## src/rtl/isa_pkg.sv

```systemverilog
// Shared ISA definitions for the 8-bit CPU: opcodes, control states, fixed addresses
// and the register-to-register ALU.
package isa_pkg;

    typedef enum logic [3:0] {
        OP_NOP   = 4'h0,
        OP_LOAD  = 4'h1,
        OP_STORE = 4'h2,
        OP_MOVI  = 4'h3,
        OP_ADD   = 4'h4,
        OP_SUB   = 4'h5,
        OP_AND   = 4'h6,
        OP_OR    = 4'h7,
        OP_XOR   = 4'h8,
        OP_JMP   = 4'h9,
        OP_JZ    = 4'hA,
        OP_RETI  = 4'hF
    } opcode_e;

    typedef enum logic [1:0] {
        ST_FETCH0    = 2'd0,
        ST_FETCH1    = 2'd1,
        ST_EXEC      = 2'd2,
        ST_INT_ENTRY = 2'd3
    } state_e;

    localparam logic [7:0] ISR_ADDR_DEFAULT = 8'h80;
    localparam logic [7:0] PWM_BASE_DEFAULT = 8'hFC;

    // Reserved and unknown opcodes fall through to zero; callers ignore the result for them.
    function automatic logic [7:0] alu_op(input logic [3:0] op,
                                          input logic [7:0] a,
                                          input logic [7:0] b);
        logic [7:0] res;
        res = '0;
        case (op)
            OP_ADD:  res = a + b;
            OP_SUB:  res = a - b;
            OP_AND:  res = a & b;
            OP_OR:   res = a | b;
            OP_XOR:  res = a ^ b;
            default: res = '0;
        endcase
        return res;
    endfunction

    function automatic logic is_alu_op(input logic [3:0] op);
        return (op == OP_ADD) || (op == OP_SUB) || (op == OP_AND) ||
               (op == OP_OR)  || (op == OP_XOR);
    endfunction

endpackage

```

## src/rtl/cpu_top_memory.sv

```systemverilog
// 256-byte unified code/data memory: one combinational read port, one synchronous write port.
module cpu_top_memory
    import isa_pkg::*;
(
    input  logic       clk,
    input  logic [7:0] i_raddr,
    output logic [7:0] o_rdata,
    input  logic       i_we,
    input  logic [7:0] i_waddr,
    input  logic [7:0] i_wdata
);

    logic [7:0] memory [0:255];

    assign o_rdata = memory[i_raddr];

    always_ff @(posedge clk) begin
        if (i_we) begin
            memory[i_waddr] <= i_wdata;
        end
    end

endmodule

```

## src/rtl/cpu_top.sv

```systemverilog
// Minimal non-pipelined 8-bit CPU: 3-cycle fetch/fetch/execute, one edge-triggered
// interrupt with a single save slot, and four memory-mapped PWM channels.
module cpu_top
    import isa_pkg::*;
#(
    parameter logic [7:0] ISR_ADDR = ISR_ADDR_DEFAULT,
    parameter logic [7:0] PWM_BASE = PWM_BASE_DEFAULT
) (
    input  logic clk,
    input  logic reset_n,
    output logic pwm_out0,
    output logic pwm_out1,
    output logic pwm_out2,
    output logic pwm_out3,
    input  logic int_req,
    output logic int_ack
);

    state_e     r_state;
    logic [7:0] r_pc;
    logic [7:0] r_ir_hi;
    logic [7:0] r_ir_lo;
    logic [7:0] r_regs [0:15];
    logic       r_z;
    logic       r_ie;
    logic       r_pending;
    logic [7:0] r_saved_pc;
    logic       r_saved_z;
    logic       r_int_ack;
    logic       r_req;
    logic       r_req_d;
    logic [7:0] r_duty [0:3];
    logic [7:0] r_pwm_cnt;
    logic [3:0] r_pwm;

    logic [3:0] w_op;
    logic [3:0] w_rd;
    logic [7:0] w_a;
    logic [7:0] w_b;
    logic [7:0] w_alu;
    logic [7:0] w_raddr;
    logic [7:0] w_rdata;
    logic       w_we;
    logic [7:0] w_pwm_off;
    logic       w_pwm_hit;
    logic       w_edge;
    logic       w_take;

    assign w_op      = r_ir_hi[7:4];
    assign w_rd      = r_ir_hi[3:0];
    assign w_a       = r_regs[r_ir_lo[7:4]];
    assign w_b       = r_regs[r_ir_lo[3:0]];
    assign w_alu     = alu_op(w_op, w_a, w_b);
    assign w_pwm_off = r_ir_lo - PWM_BASE;
    assign w_pwm_hit = (w_pwm_off < 8'd4);
    assign w_edge    = r_req & ~r_req_d;

    // RETI re-enables interrupts in the same EXEC, so an edge caught during the ISR
    // is taken immediately after it instead of one instruction later.
    assign w_take = (r_pending | w_edge) & (r_ie | (w_op == OP_RETI));

    assign w_we = !reset_n && (r_state == ST_EXEC) && (w_op == OP_STORE);

    always_comb begin
        w_raddr = r_ir_lo;
        case (r_state)
            ST_FETCH0: w_raddr = r_pc;
            ST_FETCH1: w_raddr = r_pc + 8'd1;
            default:   w_raddr = r_ir_lo;
        endcase
    end

    cpu_top_memory memory (
        .clk     (clk),
        .i_raddr (w_raddr),
        .o_rdata (w_rdata),
        .i_we    (w_we),
        .i_waddr (r_ir_lo),
        .i_wdata (r_regs[w_rd])
    );

    always_ff @(posedge clk) begin
        if (reset_n) begin
            r_state    <= ST_FETCH0;
            r_pc       <= '0;
            r_ir_hi    <= '0;
            r_ir_lo    <= '0;
            r_regs     <= '{default: '0};
            r_z        <= 1'b0;
            r_ie       <= 1'b1;
            r_pending  <= 1'b0;
            r_saved_pc <= '0;
            r_saved_z  <= 1'b0;
            r_int_ack  <= 1'b0;
            r_req      <= 1'b0;
            r_req_d    <= 1'b0;
            r_duty     <= '{default: '0};
        end else begin
            r_req     <= int_req;
            r_req_d   <= r_req;
            r_int_ack <= 1'b0;
            if (w_edge) begin
                r_pending <= 1'b1;
            end

            case (r_state)
                ST_FETCH0: begin
                    r_ir_hi <= w_rdata;
                    r_state <= ST_FETCH1;
                end
                ST_FETCH1: begin
                    r_ir_lo <= w_rdata;
                    r_pc    <= r_pc + 8'd2;
                    r_state <= ST_EXEC;
                end
                ST_EXEC: begin
                    case (w_op)
                        OP_LOAD: begin
                            r_regs[w_rd] <= w_rdata;
                            r_z          <= (w_rdata == '0);
                        end
                        OP_STORE: begin
                            if (w_pwm_hit) begin
                                r_duty[w_pwm_off[1:0]] <= r_regs[w_rd];
                            end
                        end
                        OP_MOVI: r_regs[w_rd] <= r_ir_lo;
                        OP_ADD, OP_SUB, OP_AND, OP_OR, OP_XOR: begin
                            r_regs[w_rd] <= w_alu;
                            r_z          <= (w_alu == '0);
                        end
                        OP_JMP: r_pc <= r_ir_lo;
                        OP_JZ: begin
                            if (r_z) begin
                                r_pc <= r_ir_lo;
                            end
                        end
                        OP_RETI: begin
                            r_pc <= r_saved_pc;
                            r_z  <= r_saved_z;
                            r_ie <= 1'b1;
                        end
                        default: ;
                    endcase
                    if (w_take) begin
                        r_state   <= ST_INT_ENTRY;
                        r_int_ack <= 1'b1;
                    end else begin
                        r_state <= ST_FETCH0;
                    end
                end
                ST_INT_ENTRY: begin
                    r_saved_pc <= r_pc;
                    r_saved_z  <= r_z;
                    r_pc       <= ISR_ADDR;
                    r_ie       <= 1'b0;
                    // A fresh edge landing on the entry cycle must survive the clear.
                    r_pending  <= w_edge;
                    r_state    <= ST_FETCH0;
                end
                default: r_state <= ST_FETCH0;
            endcase
        end
    end

    always_ff @(posedge clk) begin
        if (reset_n) begin
            r_pwm_cnt <= '0;
            r_pwm     <= '0;
        end else begin
            r_pwm_cnt <= r_pwm_cnt + 8'd1;
            r_pwm     <= {(r_pwm_cnt < r_duty[3]), (r_pwm_cnt < r_duty[2]),
                          (r_pwm_cnt < r_duty[1]), (r_pwm_cnt < r_duty[0])};
        end
    end

    assign pwm_out0 = r_pwm[0];
    assign pwm_out1 = r_pwm[1];
    assign pwm_out2 = r_pwm[2];
    assign pwm_out3 = r_pwm[3];
    assign int_ack  = r_int_ack;

endmodule

```

## config.mk

```make
export PLATFORM = asap7
export DESIGN_NAME = cpu_top
export DESIGN_NICKNAME = d
export VERILOG_FILES = /design/src/rtl/isa_pkg.sv /design/src/rtl/cpu_top_memory.sv /design/src/rtl/cpu_top.sv
export SDC_FILE = /design/constraint.sdc
export NUM_CORES = 2
export LEC_CHECK = 0
export BUFFER_PORTS_ARGS = -buffer_cell BUFx2_ASAP7_75t_R
export CAP_MARGIN = 20
export CORE_MARGIN = 1
export CORE_UTILIZATION = 50
export CORNER = BC
export DETAILED_ROUTE_END_ITERATION = 6
export PLACE_DENSITY = 0.68
export SYNTH_ARGS = -nofsm -noshare
export SYNTH_HDL_FRONTEND = slang
export SYNTH_SLANG_ARGS = --single-unit
```

## constraint.sdc

```tcl
# times in ps, capacitances in fF
create_clock -name clk -period 1470 [get_ports clk]
set_clock_uncertainty 15 [all_clocks]
set_input_delay 294 -clock clk [delete_from_list [all_inputs] [get_ports clk]]
set_output_delay 294 -clock clk [all_outputs]
set_load 5 [all_outputs]
```

==> key figures <==
Global routing
  – Vias in the first global route: 107000
  – First-pass GRT wire length: 67300 um
  – Grt ovf: 0
  – Largest net degree at the start of global routing: 138
  – Tot GR Track Use: 0.146

Power
  – Sw Ratio: 0.355
  – Switching power: 2400 uW
  – Combinational Power Share: 0.322
  – Internal power: 4360 uW
  – Maximum vdd drop: 2.35 mV
  – Clock power frac: 0.323
  – Overall Power: 6760 uW
  – Pwr Density: 3940 mW/mm^2
  – Reg power frac: 0.355
  – Pleak: 1.22 uW

Logic synthesis
  – Yosys warnings: 1
  – Syn Inst Count: 13600
  – Synth cell types: 51
  – Synth Register Bits: 2261
  – Area share of the largest cell type after synthesis: 0.380
  – Post-synth ARST share: 0
  – Synth Net Count: 13600
  – Register area share after synthesis: 0.380
  – Syn avg cell area: 0.128 um^2
  – Area leader, netlist: DFFHQNx1
  – Synth Cell Area: 0.00173 mm^2
  – Synth Flop Type: DFFHQNx1
  – Synth top area cells: DFFHQNx1 38%, OA21x2 15%, NAND2x1 14%, BUFx2 6.4%, OA211x2 5.8%

Hold path
  – Worst Hold Launch: r_req$_SDFF_PP0_
  – Worst Hold Class: register to register

Die
  – FP Rows: 217
  – Initial Utilization: 0.503
  – Die Height: 60.9 um
  – Die W: 60.9 um
  – Full die area: 0.00371 mm^2
  – Boundary pin count: 8
  – Core area: 0.00345 mm^2

Routing
  – Avg WL per Cell: 3.67 um
  – Length of routed M3 wiring: 22900 um
  – Via Count: 126000
  – Routed wire length: 47500 um
  – TritonRoute pass-1 iters: 6
  – DRT iter0 DRCs: 3602
  – Final antenna-violating net count: 0
  – Via density per instance: 9.70
  – WL M2: 16700 um
  – Remaining DRCs: 0
  – M4 routed WL: 6660 um

STA
  – Worst-Margin Slew: 373 ps
  – Setup TNS: 0 ps
  – Endpoints failing setup: 0
  – Slew margin rel.: -0.165
  – Final period util: 0.579
  – RSZ-0062 raised after global routing: no
  – Min cycle time layout: 852 ps
  – Final Max Tran Viols: 94
  – FMAX: 1.17 GHz
  – Final Hold Fails: 0
  – Final hold slack: 27.6 ps

Worst setup path
  – Max stage delay on crit path: 86 ps
  – CP Capture Type: register
  – CP startpoint: r_state[1]$_SDFF_PP0_
  – Crit path launch type: register
  – Crit Path Max Fanout: 110
  – Critical path, cell by cell: BUFx3 -> NAND2x2 -> AND2x6 -> BUFx6f -> BUFx3 -> AOI211x1 -> OA33x2 -> AND2x2 -> AND2x2 -> OR3x1 -> OAI21x1 -> AND4x1 -> OA211x2 -> AOI221x1 -> OA21x2
  – Critical path buffers and inverters: 3
  – Critical Path AT: 936 ps
  – CP max stage cell: AND4x1
  – Critical Path RT: 1554 ps
  – Crit-path leading delay family: simple AND/OR/NAND/NOR gates
  – Worst reg2reg startpoint: r_state[1]$_SDFF_PP0_
  – Crit Path Class: register to register

Clock tree
  – Clock Latency Late Sink: 111 ps
  – CTS buffer count: 120
  – Clock buffer depth: 4
  – Worst-path clk slew: 15 ps
  – CTS tree: done
  – Post_cts resized: 0
  – H-Tree Depth: 3
  – Root buffer cell: BUFx16f
  – Clock sinks: 2261
  – Hold_buf cts: 0
  – Postcts setup bufs: 0

Place
  – DP Area: 0.00165 mm^2
  – # port buffers: 7
  – Routability Congestion: 0.609
  – Hpwl dp: 27500 um

Status
  – Status: finished, violations left
  – Failing checks: max-slew violations

Cells and area
  – Final Cell Area: 0.00172 mm^2
  – Fill cell count: 16200
  – Finished Core Util: 0.498
  – Multi-input gate area: 931 um^2
  – Register Area: 659 um^2
  – P&R area growth vs syn: -0.963%
  – Inserted Diodes: 0
  – Final #Nets: 12200
  – Share of cells above drive strength 1: 0.344

Job
  – Max-cap viol count: 0
-- worst reg2reg max path, stage delays in order, from the launching register on --
cell and delay, ps:
DFFHQNx1 46, BUFx3 52, NAND2x2 83, AND2x6 101, BUFx6f 61, BUFx3 136, AOI211x1 58, OA33x2 37
AND2x2 18, AND2x2 13, OR3x1 29, OAI21x1 21, AND4x1 87, OA211x2 61, AOI221x1 14, OA21x2 19
-- sequential cells by signal, indices dropped and copies added, names as in the netlist --
name           count
int_ack            1
memory.memory   2048
r_duty            32
r_ie               1
r_ir_hi            8
r_ir_lo            8
r_pc               8
r_pending          1
r_pwm              4
r_pwm_cnt          8
r_regs           128
r_req              1
r_req_d            1
r_saved_pc         8
r_saved_z          1
r_state            2
r_z                1
-- cells in the mapped netlist, types with 39 or more instances --
cell,number
AND3x1,290
NOR2x1,69
OAI21x1,85
AO22x1,56
OA211x2,863
DFFHQNx1,2261
AO21x1,693
OA21x2,2526
AOI211x1,249
BUFx2,1514
AOI221x1,80
OR2x2,39
AOI21x1,93
AND2x2,239
OA33x2,61
OR3x1,539
BUFx3,66
NAND2x1,2781
AO221x1,167
OR4x1,43
INVx1,558
-- final cells by class --
type,count,share of cell area
Multi-Input combinational cell,9139,0.543
Clock inverter,34,0.00246
Tap cell,653,0.0111
Clock buffer,186,0.0372
Sequential cell,2261,0.384
Inverter,561,0.0143
Timing Repair Buffer,136,0.00822
-- power groups by stage --
stage	Combinational [uW]	Clock (uW)	Sequential, uW
after global routing	2210	2250	2400
final	2180	2180	2400
after global placement	2090	0	2490
after CTS	2110	2180	2400
after detailed placement	2110	0	2480
after floorplan	1850	0	2460
-- per-stage QoR --
stage	cells	setup WS, ps
after floorplan	13600	909
after global routing	13000	630
final	13000	618
after CTS	13000	671
after global placement	12700	667
after detailed placement	12700	660
-- cells by family (layout without fill, tap and decap cells) --
family,count (synthesis),in the layout,share of synthesized area
xor gates and xnor gates,32,32,0.00299
AOI/OAI and AO/OA,4998,4998,0.323
and+or+nand+nor,4072,4072,0.208
DFF,2261,2261,0.380
adders and majority gates,37,37,0.00284
buffers and inverters,2160,917,0.0828
-- path summary, 6_finish.rpt --
kind | to | slack (ps) | cells after the start
hold reg to reg | r_req_d$_SDFF_PP0_ | 28 | 1
hold / removal | r_req_d$_SDFF_PP0_ | 28 | 1
setup reg to reg | r_regs[71]$_SDFFE_PP0P_ | 618 | 15
setup / recovery | r_regs[71]$_SDFFE_PP0P_ | 618 | 15
-- layout by cell type (no fill, tap or decap), drive strengths merged, types with 61 or more instances in the layout --
| master | n |
|---|---|
| BUF | 322 |
| AO21 | 694 |
| OR3 | 539 |
| DFFHQN | 2261 |
| AND3 | 290 |
| NOR2 | 69 |
| AND2 | 242 |
| OA33 | 61 |
| OA21 | 2526 |
| AOI211 | 249 |
| NAND2 | 2785 |
| AOI221 | 80 |
| OA211 | 863 |
| AOI21 | 93 |
| AO221 | 167 |
| OAI21 | 85 |
| INV | 590 |
-- layer usage --
layer  GRT usage  vias to the layer above  share of wire
M7      0.000401                        -        0.00032
M6     0.0000990                        4        0.00036
M5        0.0246                       18          0.026
M4        0.0447                      844           0.14
M3         0.299                     9892           0.48
M2         0.343                    71000           0.35
M1             -                    44000              -
(Power assumes the default switching activity.)
